File: src/rtl/ysyx_22040895_lsu_if.sv
// Execute-side, data-bus and writeback-side signals of the LSU, bundled with
// modports: slave is the LSU view, master is the surrounding pipeline/memory view.
interface ysyx_22040895_lsu_if #(
  parameter int ADDR_W = 64
);
  logic              in_valid_i_lsu;
  logic              in_ready_o_lsu;
  logic [ADDR_W-1:0] addr_i_lsu;
  logic [63:0]       wdata_i_lsu;
  logic [1:0]        sl_i_lsu;
  logic [2:0]        funct3_i_lsu;
  logic              mem_req_o_lsu;
  logic              mem_we_o_lsu;
  logic [ADDR_W-1:0] mem_addr_o_lsu;
  logic [63:0]       mem_wdata_o_lsu;
  logic [7:0]        mem_wmask_o_lsu;
  logic              mem_gnt_i_lsu;
  logic              mem_rvalid_i_lsu;
  logic [63:0]       mem_rdata_i_lsu;
  logic              out_valid_o_lsu;
  logic              out_ready_i_lsu;
  logic [63:0]       result_o_lsu;
  logic [1:0]        fault_o_lsu;
  logic              busy_o_lsu;

  modport slave (
    input  in_valid_i_lsu, addr_i_lsu, wdata_i_lsu, sl_i_lsu, funct3_i_lsu,
           mem_gnt_i_lsu, mem_rvalid_i_lsu, mem_rdata_i_lsu, out_ready_i_lsu,
    output in_ready_o_lsu, mem_req_o_lsu, mem_we_o_lsu, mem_addr_o_lsu,
           mem_wdata_o_lsu, mem_wmask_o_lsu, out_valid_o_lsu, result_o_lsu,
           fault_o_lsu, busy_o_lsu
  );

  modport master (
    output in_valid_i_lsu, addr_i_lsu, wdata_i_lsu, sl_i_lsu, funct3_i_lsu,
           mem_gnt_i_lsu, mem_rvalid_i_lsu, mem_rdata_i_lsu, out_ready_i_lsu,
    input  in_ready_o_lsu, mem_req_o_lsu, mem_we_o_lsu, mem_addr_o_lsu,
           mem_wdata_o_lsu, mem_wmask_o_lsu, out_valid_o_lsu, result_o_lsu,
           fault_o_lsu, busy_o_lsu
  );
endinterface

File: src/rtl/ysyx_22040895_lsu.sv
// Load/store unit: one req/gnt/rvalid transaction at a time, 1-cycle pass-through, optional watchdog (YSYX_22040895_LSU_TIMEOUT_EN).
// Latency 1 cycle for non-memory ops, 1 + bus for memory ops; in_ready drops while busy or while the output entry is held.
module ysyx_22040895_lsu #(
  parameter int ADDR_W         = 64,
  parameter int TIMEOUT_CYCLES = 256
) (
  input logic                 clk,
  input logic                 rst_n,
  ysyx_22040895_lsu_if.slave  bus
);

  typedef enum logic [1:0] {
    IDLE   = 2'd0,
    REQ    = 2'd1,
    WAIT_R = 2'd2
  } state_t;

  localparam logic [1:0] FLT_OK  = 2'b00;
  localparam logic [1:0] FLT_MIS = 2'b01;
  localparam logic [1:0] FLT_ILL = 2'b10;
  localparam logic [1:0] FLT_TMO = 2'b11;

  if (TIMEOUT_CYCLES < 2) begin : g_bad_timeout
    $error("TIMEOUT_CYCLES must be at least 2");
  end

  state_t            r_state;
  state_t            w_state_nxt;
  logic [ADDR_W-1:0] r_addr;
  logic [2:0]        r_funct3;
  logic              r_we;
  logic [63:0]       r_wdata;
  logic [7:0]        r_wmask;
  logic              r_out_vld;
  logic [63:0]       r_result;
  logic [1:0]        r_fault;

  logic        w_in_rdy;
  logic        w_accept;
  logic        w_is_ld;
  logic        w_is_st;
  logic        w_illegal;
  logic        w_misal;
  logic [2:0]  w_byte_off;
  logic [7:0]  w_base_mask;
  logic [7:0]  w_st_mask;
  logic [63:0] w_st_data;
  logic [63:0] w_ld_shift;
  logic [63:0] w_ld_ext;
  logic        w_tmo;
  logic        w_latch;
  logic        w_out_load;
  logic [63:0] w_out_result;
  logic [1:0]  w_out_fault;

  // Memory ops are only accepted with the output entry free (or draining now),
  // so their completion can always load it without a stall.
  assign w_in_rdy   = rst_n & (r_state == IDLE) & (~r_out_vld | bus.out_ready_i_lsu);
  assign w_accept   = bus.in_valid_i_lsu & w_in_rdy;
  assign w_is_ld    = (bus.sl_i_lsu == 2'b01);
  assign w_is_st    = (bus.sl_i_lsu == 2'b10);
  assign w_illegal  = (w_is_ld & (bus.funct3_i_lsu == 3'b111)) | (w_is_st & bus.funct3_i_lsu[2]);
  assign w_byte_off = bus.addr_i_lsu[2:0];
  assign w_st_mask  = w_base_mask << w_byte_off;
  assign w_st_data  = bus.wdata_i_lsu << {w_byte_off, 3'b000};
  assign w_ld_shift = bus.mem_rdata_i_lsu >> {r_addr[2:0], 3'b000};

  always_comb begin
    w_misal     = 1'b0;
    w_base_mask = 8'h01;
    case (bus.funct3_i_lsu[1:0])
      2'b00: begin w_misal = 1'b0;                    w_base_mask = 8'h01; end
      2'b01: begin w_misal = w_byte_off[0];           w_base_mask = 8'h03; end
      2'b10: begin w_misal = |w_byte_off[1:0];        w_base_mask = 8'h0F; end
      default: begin w_misal = |w_byte_off;           w_base_mask = 8'hFF; end
    endcase
  end

  always_comb begin
    w_ld_ext = '0;
    case (r_funct3)
      3'b000:  w_ld_ext = {{56{w_ld_shift[7]}},  w_ld_shift[7:0]};
      3'b001:  w_ld_ext = {{48{w_ld_shift[15]}}, w_ld_shift[15:0]};
      3'b010:  w_ld_ext = {{32{w_ld_shift[31]}}, w_ld_shift[31:0]};
      3'b011:  w_ld_ext = w_ld_shift;
      3'b100:  w_ld_ext = {56'd0, w_ld_shift[7:0]};
      3'b101:  w_ld_ext = {48'd0, w_ld_shift[15:0]};
      3'b110:  w_ld_ext = {32'd0, w_ld_shift[31:0]};
      default: w_ld_ext = '0;
    endcase
  end

`ifdef YSYX_22040895_LSU_TIMEOUT_EN
  localparam int CNT_W = $clog2(TIMEOUT_CYCLES) + 1;
  logic [CNT_W-1:0] r_tmo_cnt;

  always_ff @(posedge clk or negedge rst_n) begin
    if (!rst_n) begin
      r_tmo_cnt <= '0;
    end else if (w_latch) begin
      r_tmo_cnt <= '0;
    end else if (r_state != IDLE) begin
      r_tmo_cnt <= r_tmo_cnt + CNT_W'(1);
    end
  end

  assign w_tmo = (r_tmo_cnt == CNT_W'(TIMEOUT_CYCLES - 1));
`else
  assign w_tmo = 1'b0;
`endif

  always_comb begin
    w_state_nxt  = r_state;
    w_latch      = 1'b0;
    w_out_load   = 1'b0;
    w_out_result = '0;
    w_out_fault  = FLT_OK;
    case (r_state)
      IDLE: begin
        if (w_accept) begin
          w_out_load = 1'b1;
          if (!w_is_ld && !w_is_st) begin
            w_out_result = 64'(bus.addr_i_lsu);
          end else if (w_illegal) begin
            w_out_fault = FLT_ILL;
          end else if (w_misal) begin
            w_out_fault = FLT_MIS;
          end else begin
            w_out_load  = 1'b0;
            w_latch     = 1'b1;
            w_state_nxt = REQ;
          end
        end
      end
      REQ: begin
        if (bus.mem_gnt_i_lsu && r_we) begin
          w_out_load  = 1'b1;
          w_state_nxt = IDLE;
        end else if (w_tmo) begin
          w_out_load  = 1'b1;
          w_out_fault = FLT_TMO;
          w_state_nxt = IDLE;
        end else if (bus.mem_gnt_i_lsu) begin
          w_state_nxt = WAIT_R;
        end
      end
      WAIT_R: begin
        if (bus.mem_rvalid_i_lsu) begin
          w_out_load   = 1'b1;
          w_out_result = w_ld_ext;
          w_state_nxt  = IDLE;
        end else if (w_tmo) begin
          w_out_load  = 1'b1;
          w_out_fault = FLT_TMO;
          w_state_nxt = IDLE;
        end
      end
      default: w_state_nxt = IDLE;
    endcase
  end

  always_ff @(posedge clk or negedge rst_n) begin
    if (!rst_n) begin
      r_state  <= IDLE;
      r_addr   <= '0;
      r_funct3 <= '0;
      r_we     <= 1'b0;
      r_wdata  <= '0;
      r_wmask  <= '0;
    end else begin
      r_state <= w_state_nxt;
      if (w_latch) begin
        r_addr   <= bus.addr_i_lsu;
        r_funct3 <= bus.funct3_i_lsu;
        r_we     <= w_is_st;
        r_wdata  <= w_is_st ? w_st_data : 64'd0;
        r_wmask  <= w_is_st ? w_st_mask : 8'd0;
      end
    end
  end

  always_ff @(posedge clk or negedge rst_n) begin
    if (!rst_n) begin
      r_out_vld <= 1'b0;
      r_result  <= '0;
      r_fault   <= FLT_OK;
    end else if (w_out_load) begin
      r_out_vld <= 1'b1;
      r_result  <= w_out_result;
      r_fault   <= w_out_fault;
    end else if (bus.out_ready_i_lsu) begin
      r_out_vld <= 1'b0;
      r_result  <= '0;
      r_fault   <= FLT_OK;
    end
  end

  assign bus.in_ready_o_lsu  = w_in_rdy;
  assign bus.mem_req_o_lsu   = (r_state == REQ);
  assign bus.mem_we_o_lsu    = r_we;
  assign bus.mem_addr_o_lsu  = {r_addr[ADDR_W-1:3], 3'b000};
  assign bus.mem_wdata_o_lsu = r_wdata;
  assign bus.mem_wmask_o_lsu = r_wmask;
  assign bus.out_valid_o_lsu = r_out_vld;
  assign bus.result_o_lsu    = r_result;
  assign bus.fault_o_lsu     = r_fault;
  assign bus.busy_o_lsu      = (r_state != IDLE);

endmodule

File: src/flat_wrapper.sv
// flat-port wrapper written by rule: the top's interface ports become plain ports
module ysyx_22040895_lsu_flat 
#(
  parameter int ADDR_W         = 64,
  parameter int TIMEOUT_CYCLES = 256
)
  (clk, rst_n, bus_in_valid_i_lsu, bus_addr_i_lsu, bus_wdata_i_lsu, bus_sl_i_lsu, bus_funct3_i_lsu, bus_mem_gnt_i_lsu, bus_mem_rvalid_i_lsu, bus_mem_rdata_i_lsu, bus_out_ready_i_lsu, bus_in_ready_o_lsu, bus_mem_req_o_lsu, bus_mem_we_o_lsu, bus_mem_addr_o_lsu, bus_mem_wdata_o_lsu, bus_mem_wmask_o_lsu, bus_out_valid_o_lsu, bus_result_o_lsu, bus_fault_o_lsu, bus_busy_o_lsu);
  ysyx_22040895_lsu_if #(.ADDR_W(ADDR_W)) bus_i ();
  input logic clk;
  input logic rst_n;
  input wire logic [$bits(bus_i.in_valid_i_lsu)-1:0] bus_in_valid_i_lsu;
  input wire logic [$bits(bus_i.addr_i_lsu)-1:0] bus_addr_i_lsu;
  input wire logic [$bits(bus_i.wdata_i_lsu)-1:0] bus_wdata_i_lsu;
  input wire logic [$bits(bus_i.sl_i_lsu)-1:0] bus_sl_i_lsu;
  input wire logic [$bits(bus_i.funct3_i_lsu)-1:0] bus_funct3_i_lsu;
  input wire logic [$bits(bus_i.mem_gnt_i_lsu)-1:0] bus_mem_gnt_i_lsu;
  input wire logic [$bits(bus_i.mem_rvalid_i_lsu)-1:0] bus_mem_rvalid_i_lsu;
  input wire logic [$bits(bus_i.mem_rdata_i_lsu)-1:0] bus_mem_rdata_i_lsu;
  input wire logic [$bits(bus_i.out_ready_i_lsu)-1:0] bus_out_ready_i_lsu;
  output wire logic [$bits(bus_i.in_ready_o_lsu)-1:0] bus_in_ready_o_lsu;
  output wire logic [$bits(bus_i.mem_req_o_lsu)-1:0] bus_mem_req_o_lsu;
  output wire logic [$bits(bus_i.mem_we_o_lsu)-1:0] bus_mem_we_o_lsu;
  output wire logic [$bits(bus_i.mem_addr_o_lsu)-1:0] bus_mem_addr_o_lsu;
  output wire logic [$bits(bus_i.mem_wdata_o_lsu)-1:0] bus_mem_wdata_o_lsu;
  output wire logic [$bits(bus_i.mem_wmask_o_lsu)-1:0] bus_mem_wmask_o_lsu;
  output wire logic [$bits(bus_i.out_valid_o_lsu)-1:0] bus_out_valid_o_lsu;
  output wire logic [$bits(bus_i.result_o_lsu)-1:0] bus_result_o_lsu;
  output wire logic [$bits(bus_i.fault_o_lsu)-1:0] bus_fault_o_lsu;
  output wire logic [$bits(bus_i.busy_o_lsu)-1:0] bus_busy_o_lsu;
  assign bus_i.in_valid_i_lsu = bus_in_valid_i_lsu;
  assign bus_i.addr_i_lsu = bus_addr_i_lsu;
  assign bus_i.wdata_i_lsu = bus_wdata_i_lsu;
  assign bus_i.sl_i_lsu = bus_sl_i_lsu;
  assign bus_i.funct3_i_lsu = bus_funct3_i_lsu;
  assign bus_i.mem_gnt_i_lsu = bus_mem_gnt_i_lsu;
  assign bus_i.mem_rvalid_i_lsu = bus_mem_rvalid_i_lsu;
  assign bus_i.mem_rdata_i_lsu = bus_mem_rdata_i_lsu;
  assign bus_i.out_ready_i_lsu = bus_out_ready_i_lsu;
  assign bus_in_ready_o_lsu = bus_i.in_ready_o_lsu;
  assign bus_mem_req_o_lsu = bus_i.mem_req_o_lsu;
  assign bus_mem_we_o_lsu = bus_i.mem_we_o_lsu;
  assign bus_mem_addr_o_lsu = bus_i.mem_addr_o_lsu;
  assign bus_mem_wdata_o_lsu = bus_i.mem_wdata_o_lsu;
  assign bus_mem_wmask_o_lsu = bus_i.mem_wmask_o_lsu;
  assign bus_out_valid_o_lsu = bus_i.out_valid_o_lsu;
  assign bus_result_o_lsu = bus_i.result_o_lsu;
  assign bus_fault_o_lsu = bus_i.fault_o_lsu;
  assign bus_busy_o_lsu = bus_i.busy_o_lsu;
  ysyx_22040895_lsu #(.ADDR_W(ADDR_W), .TIMEOUT_CYCLES(TIMEOUT_CYCLES)) u_core (.clk(clk), .rst_n(rst_n), .bus(bus_i));
endmodule
File: config.mk
export PLATFORM = ihp-sg13g2
export DESIGN_NAME = ysyx_22040895_lsu_flat
export DESIGN_NICKNAME = d
export VERILOG_FILES = /design/src/rtl/ysyx_22040895_lsu_if.sv /design/src/rtl/ysyx_22040895_lsu.sv /design/src/flat_wrapper.sv
export SDC_FILE = /design/constraint.sdc
export NUM_CORES = 1
export LEC_CHECK = 0
export ABC_AREA = 1
export BUFFER_PORTS_ARGS = -buffer_cell sg13g2_buf_2
export CORE_MARGIN = 18
export CORE_UTILIZATION = 49
export DETAILED_ROUTE_END_ITERATION = 16
export MAX_ROUTING_LAYER = Metal4
export PLACE_DENSITY = 0.79
export SYNTH_ARGS = -nofsm -noshare
export SYNTH_HDL_FRONTEND = slang
export SYNTH_SLANG_ARGS = --single-unit
File: constraint.sdc
create_clock -name clk -period 1.2 [get_ports clk]
set_input_delay 0.12 -clock clk [delete_from_list [all_inputs] [get_ports clk]]
set_output_delay 0.12 -clock clk [all_outputs]
set_load 0.03 [all_outputs]
# Word-level counts from Yosys, hierarchy flattened
# Cells that the tools add are included.
# word_totals
ff_bits	209
inputBits	203
output_inout_bits	207
elab_cells	91
# classes
n_eq_ne	19
n_shift	3
mux	40
bitwise	8
n_reduce_logical	12
# ops
op	n
64-bit case mux with 7 select lines	1
64-bit 2-to-1 mux	6
64-bit case mux with 2 select lines	1
64-bit by 6-bit left shift with 64-bit output	1
64-bit by 6-bit right shift with 64-bit output	1
2-bit 2-to-1 mux	13
8-bit case mux with 3 select lines	1
1-bit 2-to-1 mux	14
3-bit == test, second input constant	4
8-bit 2-to-1 mux	1
2-bit != test, second input constant	4
8-bit by 3-bit left shift with 8-bit output	1
2-bit by 1-bit == test with 1-bit output, second input constant	3
2-bit == test, second input constant	3
3-bit by 2-bit == test with 1-bit output, second input constant	2
1-bit case mux with 3 select lines	2
2-bit case mux with 3 select lines	1
6-bit AND reduction	1
1-bit AND	5
2-bit zero test	2
2-bit nonzero test	2
3-bit by 1-bit == test with 1-bit output, second input constant	1
3-bit zero test	1
3-bit by 2-bit != test with 1-bit output, second input constant	1
7 further kinds	10

# Longest topological paths before layout
# Gate-level depths: netlist of run 1.
# depth
word_depth	8
ltp_mapped	13
depth_no_buf	10

# Worst setup path after synthesis of run 1
# Ideal clock, no wire load.
# synth_path
kind	register to register
from	register u_core.r_state[1]
to	register u_core.r_wdata[32] (netlist: u_core.bus.mem_wdata_o_lsu[32])
setup_ps	122
arrival_ps	1289
required_ps	1078
path_slack_ps	-212
stages_incl_launch_ff	11
path_buffers	3
period_less_slack_ps	1412
cell_sequence	dfrbpq_1 > inv_1 > nand2_1 > nor2_2 > and2_1 > buf_2 > nand2_1 > buf_4 > inv_2 > buf_2 > mux2_1
# synth_between
elab_chain_len	6
# synth_rtl
element	line	text
start: declaration	ysyx_22040895_lsu.sv:27	state_t r_state;
start signal: assignment	ysyx_22040895_lsu.sv:171	r_state <= w_state_nxt;
2-bit zero test	ysyx_22040895_lsu.sv:58	assign w_in_rdy = rst_n & (r_state == IDLE) & (~r_out_vld | bus.out_ready_i_lsu);
1-bit AND (2 in a row)	ysyx_22040895_lsu.sv:58	
net bus_in_ready_o_lsu	flat_wrapper.sv:20	output wire logic [$bits(bus_i.in_ready_o_lsu)-1:0] bus_in_ready_o_lsu;
1-bit AND	ysyx_22040895_lsu.sv:59	assign w_accept = bus.in_valid_i_lsu & w_in_rdy;
1-bit 2-to-1 mux	ysyx_22040895_lsu.sv:120	if (w_accept) begin
1-bit 2-to-1 mux	ysyx_22040895_lsu.sv:118	case (r_state)
end signal: assignment	ysyx_22040895_lsu.sv:176	r_wdata <= w_is_st ? w_st_data : 64'd0;
end: declaration	ysyx_22040895_lsu.sv:32	logic [63:0] r_wdata;
# The timed path passes the listed nets, and every way through them passes these cells.
# A chain may end at the register's enable or synchronous reset.

# Worst setup path in the final report of run 1
# layout_path
from	register u_core.r_addr[0]
to	register u_core.r_result[42] (netlist: u_core.bus.result_o_lsu[42])
# layout_between
elab_chain_len	5
# layout_rtl
element	line	text
start: declaration	ysyx_22040895_lsu.sv:29	logic [ADDR_W-1:0] r_addr;
start signal: assignment	ysyx_22040895_lsu.sv:173	r_addr <= bus.addr_i_lsu;
64-bit by 6-bit right shift with 64-bit output	ysyx_22040895_lsu.sv:66	assign w_ld_shift = bus.mem_rdata_i_lsu >> {r_addr[2:0], 3'b000};
64-bit case mux with 7 select lines	ysyx_22040895_lsu.sv:81	case (r_funct3)
64-bit 2-to-1 mux	ysyx_22040895_lsu.sv:148	if (bus.mem_rvalid_i_lsu) begin
64-bit case mux with 2 select lines	ysyx_22040895_lsu.sv:118	
64-bit 2-to-1 mux	ysyx_22040895_lsu.sv:187	end else if (w_out_load) begin
end signal: assignment	ysyx_22040895_lsu.sv:189	r_result <= w_out_result;
end: declaration	ysyx_22040895_lsu.sv:35	logic [63:0] r_result;
# Every way passes these cells.

==> results.txt, run 1 <==
CTS Sinks = 209
Total core area = 0.0467 mm2
Worst EP required = 1370 ps
Final Critical Period = 1460 ps
Worst Path Arrival = 1630 ps
Crit path kind = flip-flop to flip-flop
Max cap viols = 0
Fillers = 2066
Antenna diodes = 0
DR iter-0 viols = 1299
Terminus of the critical flop-to-flop path = u_core.bus.result_o_lsu[42]
Startpoint types = flip-flop
Worst-path clk slew = 30 ps
Vias in the first global route = 13900
Pre-antenna DRT Iters = 5
Worst R2R Setup Slack = -260 ps
Mapped Area = 0.0231 mm2
Gate Count Post-Synth = 1589
Flip-flop and latch count after synthesis = 209
Share of layout cells above drive strength 1 = 33.4%
Die height = 253 um
Final setup fails = 73
Most common cell in the netlist = nand2_1
Per-cell routed wire length = 33.7 um
Layout area overhead = 42.7%
Top post-synthesis cells by area = dfrbpq_1 44%, nand2_1 10%, mux2_1 7.6%, o21ai_1 7.1%, a21oi_1 5.7%
Deepest clock path buffer count = 3
RSZ-0062 raised after global routing = yes
Routability-driven placement congestion ratio = 0.770
CP Max Fanout = 8
Vias per cell = 6.54
Root buffer cell = buf_8
Area of the multi-input gates = 0.0112 mm2
Buffers on Ports = 406
Tcrit/Tclk final = 122%
Worst Skew = 15.9 ps
Syn. warnings = 1
Crit. Startpoint = u_core.r_addr[0]
R2R depth = 12
Tot Pwr = 26.8 mW
Starting Density = 49.5%
Tap cell count = 0
Pleak = 1180 nW
Worst setup margin = -263 ps
PD cells = 813 mW/mm2
Sequential cell area = 0.0102 mm2
Fin util = 70.6%
Initial antenna violation count = 0
Sequential cell area fraction in the yosys report = 44.3%
Total Die Area = 0.0641 mm2
Post-route ant nets = 0
# rows = 57
Clock latency on the worst-skew pair = 310 ps
CTS tree = built
Final hold violation count = 0
Worst setup EP type = flip-flop
Via count = 15029
Final #Nets = 2499
Yosys cell types = 30
Total GRT Usage = 19.7%
HP Class = primary input to flip-flop
WL final = 77400 um
H-Tree Level Count = 2
Status = finished, violations left
RR Startpoint = u_core.r_addr[0]
Fmax = 684 MHz
Worst-case vdd ir drop = 16.3 mV
Largest net degree at the start of global routing = 9
Top post-synthesis cells by count = 332 x nand2_1, 209 x dfrbpq_1, 180 x o21ai_1
Slew margin rel. = 89.2%
GRT Residual Overflow = 0
TritonCTS buffer count = 32
Pins over their slew limit = 0
Die width = 253 um
First-pass GRT wire length = 105000 um
Crit path to = u_core.bus.result_o_lsu[42]
Least-Margin Pin Slew = 272 ps
Ports = 410
Failing checks = negative setup slack
Max-fanout violation count = 0
DR DRC count = 0
Top-area cell type share of the netlist area = 44.3%
Syn avg cell area = 14.6 um2
Cell taking the most area after synthesis = dfrbpq_1
Post-synth top flop = dfrbpq_1
Hpwl dp = 58900 um
-- registers in the layout, indices dropped and copies added (netlist names) --
register                    flops
u_core.bus.mem_wdata_o_lsu     64
u_core.bus.result_o_lsu        64
u_core.r_addr                  64
u_core.bus.mem_wmask_o_lsu      8
u_core.r_funct3                 3
u_core.bus.fault_o_lsu          2
u_core.r_state                  2
u_core.bus.mem_we_o_lsu         1
u_core.bus.out_valid_o_lsu      1
-- routing by layer --
layer	wire length, um	track usage, %
Metal3	30800	20.3
Metal5	0	-
Metal4	8260	1.33
Metal2	38400	37.2
-- power by group --
part / switching (mW) / total [mW] / internal [mW]
combinational: 5.00 / 9.02 / 4.02
sequential: 0.624 / 11.9 / 11.2
clock: 2.13 / 5.92 / 3.80
-- worst min-delay path by stage --
stage	slack, ps	cells past startpoint	to	start
2_1_floorplan	220	0	u_core.bus.fault_o_lsu[0]	rst_n
3_3_place_gp	280	2	u_core.bus.mem_wdata_o_lsu[10]	u_core.bus.mem_wdata_o_lsu[10]
3_5_place_dp	280	2	u_core.bus.mem_wdata_o_lsu[10]	u_core.bus.mem_wdata_o_lsu[10]
4_1_cts	0.03	3	u_core.bus.result_o_lsu[25]	bus_addr_i_lsu[25]
5_1_grt	-8	2	u_core.r_addr[19]	bus_addr_i_lsu[19]
6_report	20	2	u_core.r_addr[19]	bus_addr_i_lsu[19]
-- metrics by stage --
stage | TNS, ps | hold slack (ps) | worst slack [ps] | cells | cell area (um2)
floorplan | -9550 | 217 | -65.3 | 1591 | 23500
global placement | -36750 | 280 | -343 | 2188 | 29000
detailed placement | -46120 | 282 | -362 | 2189 | 29000
CTS | -3110 | 0.0299 | -94.9 | 2272 | 31300
global route | -15720 | -7.61 | -350 | 2297 | 33000
finish | -8020 | 20.0 | -263 | 2297 | 33000
-- placed cells by master (no fill, tap or decap), types with 38 or more instances in the layout --
cell type and count:
a21oi_1 107, a21oi_2 38, buf_1 248, buf_16 56
buf_2 467, buf_8 79, dfrbpq_1 205, inv_1 75
mux2_1 97, nand2_1 270, nand2_2 64, nand2b_1 56
nand3_1 139, o21ai_1 180
-- timing repair --
item | CTS | global route
hold buffers | 12 | 14
endpoints found under the setup margin | 210 | 147
pin swaps | 59 | 62
setup buffers | 39 | 29
hold endpoints to repair | 14 | 14
resized for setup | 86 | 162
-- critical path: stages (launching register included) --
cell	delay (ps)
dfrbpq_2	240
inv_4	70
buf_1	90
nand2_2	30
nand3_1	70
nand3_1	80
a21oi_2	80
nor2_2	140
buf_8	140
buf_8	80
nand3_1	110
nand2_1	90
nand3_1	110
-- area by class of cell --
class | instances | share of cell area, %
timing repair buffer | 856 | 29.2
clock buffer | 34 | 4.34
multi-input combinational | 1112 | 33.9
tie | 3 | 0.0660
inverter | 82 | 1.46
sequential | 209 | 31.1
clock inverter | 1 | 0.0165
-- cells by family (layout without fill, tap and decap cells) --
group	after synthesis	count (layout)	synth area share (%)
buf+inv	267	973	9.99
other cells	1	3	0.0314
xor+xnor	1	1	0.0628
compound gates	370	370	15.2
simple gates	644	644	22.8
flops	209	209	44.3
mux	97	97	7.61
Power figures use the tool's default switching activity.
==> run 2, diff against run 1 <==
--- a/config.mk
+++ b/config.mk
@@ -6,12 +6,14 @@
 export NUM_CORES = 1
 export LEC_CHECK = 0
 export ABC_AREA = 1
+export ABC_CLOCK_PERIOD_IN_PS = 1400
 export BUFFER_PORTS_ARGS = -buffer_cell sg13g2_buf_2
 export CORE_MARGIN = 18
 export CORE_UTILIZATION = 49
 export DETAILED_ROUTE_END_ITERATION = 16
+export HOLD_SLACK_MARGIN = 0.12
 export MAX_ROUTING_LAYER = Metal4
-export PLACE_DENSITY = 0.79
+export PLACE_DENSITY = 0.76
 export SYNTH_ARGS = -nofsm -noshare
 export SYNTH_HDL_FRONTEND = slang
 export SYNTH_SLANG_ARGS = --single-unit
==> constraint.sdc (replaced) <==
create_clock -name clk -period 1.4 [get_ports clk]
set_input_delay 0.14 -clock clk [delete_from_list [all_inputs] [get_ports clk]]
set_output_delay 0.14 -clock clk [all_outputs]
set_load 0.03 [all_outputs]
==> run 2 against run 1 <==
  * The run now ends clean
  * Register-to-register slack better by 260 ps
  * Critical path depth down 1
  * Sequential share of layout area up 2.2 points
  * Maximum frequency up 4.6%
  * Clock skew down 4.9 ps
  * Critical path type unchanged
  * Largest power group unchanged
==> results.txt, run 2 (synthesis gave the netlist of run 1 again) <==
Clock latency on the worst-skew pair = 300 ps (was 310 ps)
Status = finished clean (was finished, violations left)
Hpwl dp = 58300 um (was 58900 um)
Antenna diodes = 0 (unchanged)
Tcrit/Tclk final = 99.9% (was 122%)
Post-route ant nets = 0 (unchanged)
Initial antenna violation count = 0 (unchanged)
Tap cell count = 0 (unchanged)
Worst-case vdd ir drop = 13.5 mV (was 16.3 mV)
Root buffer cell = buf_8 (unchanged)
Final #Nets = 2431 (was 2499)
Tot Pwr = 21.8 mW (was 26.8 mW)
Least-Margin Pin Slew = 287 ps (was 272 ps)
Final Critical Period = 1400 ps (was 1460 ps)
Die width = 253 um (unchanged)
Deepest clock path buffer count = 3 (unchanged)
Worst EP required = 1560 ps (was 1370 ps)
Layout Cells excl Fill = 2229 (was 2297)
DR iter-0 viols = 1242 (was 1299)
Fmax = 715 MHz (was 684 MHz)
Startpoint types = flip-flop (unchanged)
H-Tree Level Count = 2 (unchanged)
CTS tree = built (unchanged)
Vias per cell = 6.35 (was 6.54)
Post-Route Setup TNS = 0 ps (was -8020 ps)
Final setup fails = 0 (was 73)
Buffers on Ports = 406 (unchanged)
Share of layout cells above drive strength 1 = 26.6% (was 33.4%)
Total GRT Usage = 19.5% (was 19.7%)
RSZ-0062 raised after global routing = yes (unchanged)
Largest net degree at the start of global routing = 9 (unchanged)
Die height = 253 um (unchanged)
Routability-driven placement congestion ratio = 0.774 (was 0.770)
Pre-antenna DRT Iters = 5 (unchanged)
Layout area overhead = 33.4% (was 42.7%)
Final hold violation count = 0 (unchanged)
Sequential cell area = 0.0102 mm2 (about the same)
CP Max Fanout = 8 (unchanged)
Crit path kind = flip-flop to flip-flop (unchanged)
Slew margin rel. = 88.6% (was 89.2%)
Starting Density = 49.5% (unchanged)
Most frequent cells in the layout = 463 x buf_2, 325 x nand2_1, 207 x dfrbpq_1, 195 x buf_1, 180 x o21ai_1 (was 467 x buf_2, 270 x nand2_1, 248 x buf_1, 205 x dfrbpq_1, 180 x o21ai_1)
Total Die Area = 0.0641 mm2 (unchanged)
Fillers = 2278 (was 2066)
Pins over their slew limit = 0 (unchanged)
Worst Path Arrival = 1560 ps (was 1630 ps)
TritonCTS buffer count = 32 (unchanged)
Hold path start = bus_funct3_i_lsu[1] (was bus_addr_i_lsu[19])
Worst-path clk slew = 30 ps (about the same)
Worst Skew = 11.0 ps (was 15.9 ps)
Vias in the first global route = 13597 (was 13900)
Commonest non-fill, non-tap cell in the layout = buf_2 (unchanged)
Per-cell routed wire length = 32.5 um (was 33.7 um)
Total core area = 0.0467 mm2 (unchanged)
First-pass GRT wire length = 104000 um (was 105000 um)
# rows = 57 (unchanged)
CTS Sinks = 209 (unchanged)
Max cap viols = 0 (unchanged)
Area of the multi-input gates = 0.0107 mm2 (was 0.0112 mm2)
Via count = 14157 (was 15029)
HP Class = primary input to flip-flop (unchanged)
Max-fanout violation count = 0 (unchanged)
PD cells = 708 mW/mm2 (was 813 mW/mm2)
Ports = 410 (unchanged)
Pleak = 1250 nW (was 1180 nW)
WL final = 72500 um (was 77400 um)
Placed Cells = 2111 (was 2189)
DR DRC count = 0 (unchanged)
Worst setup EP type = flip-flop (unchanged)
Crit. Startpoint = u_core.r_addr[0] (unchanged)
GRT Residual Overflow = 0 (unchanged)
RR Startpoint = u_core.r_addr[0] (unchanged)
==> run 2: cell types whose count changed in the layout (fill, tap and decap cells not counted), sizes merged <==
cell and change:
dlygate4sd3 +48, buf -116
==> run 2: worst paths after layout <==
| path | end | slack, ps | cells past startpoint |
|---|---|---|---|
| max | u_core.bus.result_o_lsu[20] | 2 | 11 |
| min | u_core.r_funct3[1] | 170 | 4 |
| max in group asynchronous | u_core.bus.mem_wdata_o_lsu[2] | 330 | 6 |
| min reg2reg | u_core.bus.fault_o_lsu[1] | 290 | 2 |
| min in group asynchronous | u_core.bus.mem_wmask_o_lsu[4] | 370 | 3 |
| max reg2reg | u_core.bus.result_o_lsu[20] | 2 | 11 |
==> run 2: report_power, final <==
group          internal [mW]  switching [mW]
registers               9.63           0.499
clock network           3.25            1.80
logic                   2.76            3.88
total                   15.7            6.18
==> run 2: stage by stage <==
stage | hold WS (ps) | utilization (%) | area, um2 | setup slack [ps]
global route | 155 | 66.0 | 30800 | -42.4
global placement | 280 | 59.5 | 27800 | -28.2
detailed placement | 283 | 59.5 | 27800 | -38.9
CTS | 154 | 65.2 | 30500 | 2.63
floorplan | 237 | - | 23100 | 78.5
finish | 173 | 66.0 | 30800 | 1.58
==> run 2: area by class of cell <==
cell class | instances | area share [%]
Clock inverter | 1 | 0.0177
Timing Repair Buffer | 788 | 26.0
Sequential cell | 209 | 33.2
Clock buffer | 34 | 4.65
Tie cell | 3 | 0.0706
Multi-Input combinational cell | 1112 | 34.6
Inverter | 82 | 1.54
==> run 2: repair_timing <==
| item | in CTS | in global routing |
|---|---|---|
| setup buffers | 0 | 9 |
| hold endpoints to repair | 135 | 0 |
| hold buffers | 74 | 0 |
| setup endpoints to repair | 0 | 117 |
| gates resized for setup | 0 | 66 |
==> run 2: worst max-delay path, stage by stage, from the launching register on <==
cell      delay, ps
dfrbpq_2        190
buf_8            90
buf_2           100
nand2_1          60
nand3_1          80
nand3_1          80
a21oi_2          80
nor2_2          140
buf_8           130
buf_8            80
a21oi_2          60
nand3b_1        160
==> run 2: routing by layer <==
layer / GRT usage, % / wire [um] / part of all wire (%)
Metal5: - / 0 / 0
Metal4: 0.869 / 5370 / 7.4
Metal3: 21.2 / 30900 / 43
Metal2: 35.9 / 36200 / 50
==> run 3, diff against run 2 <==
--- a/config.mk
+++ b/config.mk
@@ -13,7 +13,7 @@
 export DETAILED_ROUTE_END_ITERATION = 16
 export HOLD_SLACK_MARGIN = 0.12
 export MAX_ROUTING_LAYER = Metal4
-export PLACE_DENSITY = 0.76
+export PLACE_DENSITY = 0.85
 export SYNTH_ARGS = -nofsm -noshare
 export SYNTH_HDL_FRONTEND = slang
 export SYNTH_SLANG_ARGS = --single-unit
==> run 3 against run 2 <==
  * The run now ends with negative setup slack unresolved
  * Worst setup slack got worse by 32 ps
  * First-iteration DRC count rose by 11%
  * Clock power about the same
  * Critical path depth increased by 3
  * Register-to-register slack lost 30 ps
  * Sequential power hardly changed
  * Sequential share of layout area fell by 0.16 points
  * Non-clock buffer count grew 8
  * Maximum frequency fell by 2.2%
  * Clock-buffer cell count unchanged
  * Critical path type unchanged
  * Critical endpoint is now u_core.bus.result_o_lsu[7]
  * Largest power group unchanged
  * Highest routed layer unchanged
==> results.txt, run 3 (synthesis gave the netlist of run 1 again) <==
Worst EP required = 1580 ps (was 1560 ps)
Via count = 14881 (was 14157)
Routability-driven placement congestion ratio = 0.786 (was 0.774)
Max cap viols = 0 (unchanged)
Final setup fails = 3 (was 0)
Deepest clock path buffer count = 3 (unchanged)
CTS tree = built (unchanged)
Clock power share = 23.0% (was 23.1%)
RSZ-0062 raised after global routing = yes (unchanged)
Total GRT Usage = 20.5% (was 19.5%)
Wl on Metal2 = 36900 um (was 36200 um)
PD cells = 713 mW/mm2 (was 708 mW/mm2)
Final #Nets = 2439 (was 2431)
Pre-antenna DRT Iters = 6 (was 5)
Die height = 253 um (unchanged)
Final hold violation count = 0 (unchanged)
Metal4 WL = 7650 um (was 5370 um)
Failing checks = negative setup slack
WL final = 76900 um (was 72500 um)
Tcrit/Tclk final = 102% (was 99.9%)
Clock latency on the worst-skew pair = 310 ps (was 300 ps)
Layout area overhead = 34.0% (was 33.4%)
CP Max Fanout = 8 (unchanged)
Worst setup margin = -30.0 ps (was 1.58 ps)
CTS Sinks = 209 (unchanged)
H-Tree Level Count = 2 (unchanged)
Total core area = 0.0467 mm2 (unchanged)
Starting Density = 49.5% (unchanged)
Routing usage on Metal2 = 37.7% (was 35.9%)
Fin util = 66.3% (was 66.0%)
Worst-case vdd ir drop = 15.2 mV (was 13.5 mV)
R2R depth = 14 (was 11)
RR Startpoint = u_core.r_addr[0] (unchanged)
Most frequent cells in the layout = 467 x buf_2, 322 x nand2_1, 208 x dfrbpq_1, 198 x buf_1, 180 x o21ai_1 (was 463 x buf_2, 325 x nand2_1, 207 x dfrbpq_1, 195 x buf_1, 180 x o21ai_1)
Initial antenna violation count = 0 (unchanged)
Combinational share of power = 31.1% (was 30.5%)
Post-route ant nets = 0 (unchanged)
Slew margin rel. = 89.1% (was 88.6%)
Fmax = 699 MHz (was 715 MHz)
Share of layout cells above drive strength 1 = 27.1% (was 26.6%)
Vias per cell = 6.65 (was 6.35)
Pins over their slew limit = 0 (unchanged)
Root buffer cell = buf_8 (unchanged)
Seq pwr share = 45.9% (was 46.4%)
Status = finished, violations left (was finished clean)
Crit. Startpoint = u_core.r_addr[0] (unchanged)
Worst setup EP type = flip-flop (unchanged)
Hold slack = 141 ps (was 173 ps)
DR DRC count = 0 (unchanged)
Per-cell routed wire length = 34.4 um (was 32.5 um)
Crit path kind = flip-flop to flip-flop (unchanged)
Startpoint types = flip-flop (unchanged)
NetSw = 6.37 mW (was 6.18 mW)
DP Area = 0.0276 mm2 (was 0.0278 mm2)
Tap cell count = 0 (unchanged)
Hold EP = u_core.r_addr[2] (was u_core.r_funct3[1])
Worst Skew = 14.0 ps (was 11.0 ps)
WHS Path Cells = 3 (was 4)
Max-fanout violation count = 0 (unchanged)
Vias in the first global route = 13992 (was 13597)
Hold path start = bus_addr_i_lsu[2] (was bus_funct3_i_lsu[1])
Power Internal = 15.7 mW (about the same)
Commonest non-fill, non-tap cell in the layout = buf_2 (unchanged)
HP Class = primary input to flip-flop (unchanged)
Pleak = 1260 nW (was 1250 nW)
Die width = 253 um (unchanged)
Terminus of the critical flop-to-flop path = u_core.bus.result_o_lsu[7] (was u_core.bus.result_o_lsu[20])
Metal3 global-route usage = 21.8% (was 21.2%)
Antenna diodes = 0 (unchanged)
Least-Margin Pin Slew = 272 ps (was 287 ps)
Top Usage Layer GRT = Metal2 (unchanged)
Largest net degree at the start of global routing = 9 (unchanged)
DR iter-0 viols = 1379 (was 1242)
First-pass GRT wire length = 109000 um (was 104000 um)
Worst-path clk slew = 30 ps (about the same)
Ports = 410 (unchanged)
Switching fraction of total power = 28.8% (was 28.3%)
Buffers on Ports = 406 (unchanged)
Final Cell Area = 0.0310 mm2 (was 0.0308 mm2)
Total Die Area = 0.0641 mm2 (unchanged)
Worst R2R Setup Slack = -30 ps (was 2 ps)
# rows = 57 (unchanged)
Worst Path Arrival = 1610 ps (was 1560 ps)
Hpwl dp = 58300 um (about the same)
Final Critical Period = 1430 ps (was 1400 ps)
GRT Residual Overflow = 0 (unchanged)
TritonCTS buffer count = 32 (unchanged)
Grt Metal4 use = 1.72% (was 0.869%)
Metal3 wire len = 32400 um (was 30900 um)
run 3: cell count changes in the layout (fill, tap and decap cells not counted), moves of 2 or more:
| cell | before | now |
|---|---|---|
| a21oi_1 | 133 | 129 |
| a21oi_2 | 12 | 16 |
| buf_2 | 463 | 467 |
| buf_1 | 195 | 198 |
| inv_2 | 3 | 6 |
| nand2_1 | 325 | 322 |
| nand2_2 | 9 | 12 |
| buf_4 | 18 | 16 |
| dlygate4sd3_1 | 74 | 76 |
| nor3_1 | 33 | 31 |
| nor3_2 | 1 | 3 |
run 3: cell type report:
type / instances / area [um2]
fill: 2159 / 15800
clock buffer: 34 / 1430
inverter: 82 / 463
tie: 3 / 21.8
timing repair buffer: 796 / 8110
sequential: 209 / 10200
multi-input combinational: 1112 / 10700
clock inverter: 1 / 5.44
run 3: how the worst max path moves through the flow:
stage	end	slack, ps
2_1_floorplan	u_core.bus.mem_wdata_o_lsu[32]	80
5_1_grt	u_core.bus.result_o_lsu[7]	-170
4_1_cts	u_core.bus.result_o_lsu[33]	-10
6_report	u_core.bus.result_o_lsu[7]	-30
3_5_place_dp	u_core.r_addr[3]	-140
3_3_place_gp	u_core.bus.result_o_lsu[1]	-70
run 3: timing repair:
| action | CTS | global route |
|---|---|---|
| endpoints found under the hold margin | 137 | 0 |
| hold buffers | 76 | 0 |
| setup endpoints to repair | 45 | 79 |
| setup buffers | 0 | 31 |
| gates resized for setup | 11 | 90 |
| pin swaps | 1 | 23 |
run 3: per-stage QoR:
stage                     setup TNS (ps)  power, mW  instances  worst slack [ps]
after CTS                          -14.1       21.3       2208             -12.4
after detailed placement           -1960       16.1       2097              -136
after global placement              -186       15.9       2096             -69.7
after floorplan                        0       14.1       1591              78.5
final                              -35.3       22.1       2237             -30.0
after global routing               -2340       22.8       2237              -165
run 3: worst max-delay path: stages, from the launching register on:
cell      delay [ps]
dfrbpq_2         240
inv_4             70
nand2_2           40
nand3_1          110
nand3_1           90
buf_1             80
buf_1             80
buf_1             80
buf_1             70
buf_1             70
buf_1             70
buf_1             70
nand2_2           80
a22oi_1           90
nand2_1           60
run 3: metal layers:
layer / up-vias / part of all wire [%]
Metal5: - / 0
Metal4: 0 / 9.9
Metal3: 1099 / 42
Metal2: 7046 / 48
Metal1: 6736 / -
run 3: power by group through the flow:
| stage | registers (mW) | logic, mW | clock network (mW) |
|---|---|---|---|
| 6_report | 10.1 | 6.88 | 5.08 |
| 2_1_floorplan | 10.3 | 3.72 | 0 |
| 3_5_place_dp | 10.1 | 5.98 | 0 |
| 5_1_grt | 10.2 | 7.28 | 5.28 |
| 3_3_place_gp | 10.1 | 5.85 | 0 |
| 4_1_cts | 10.1 | 6.18 | 5.04 |
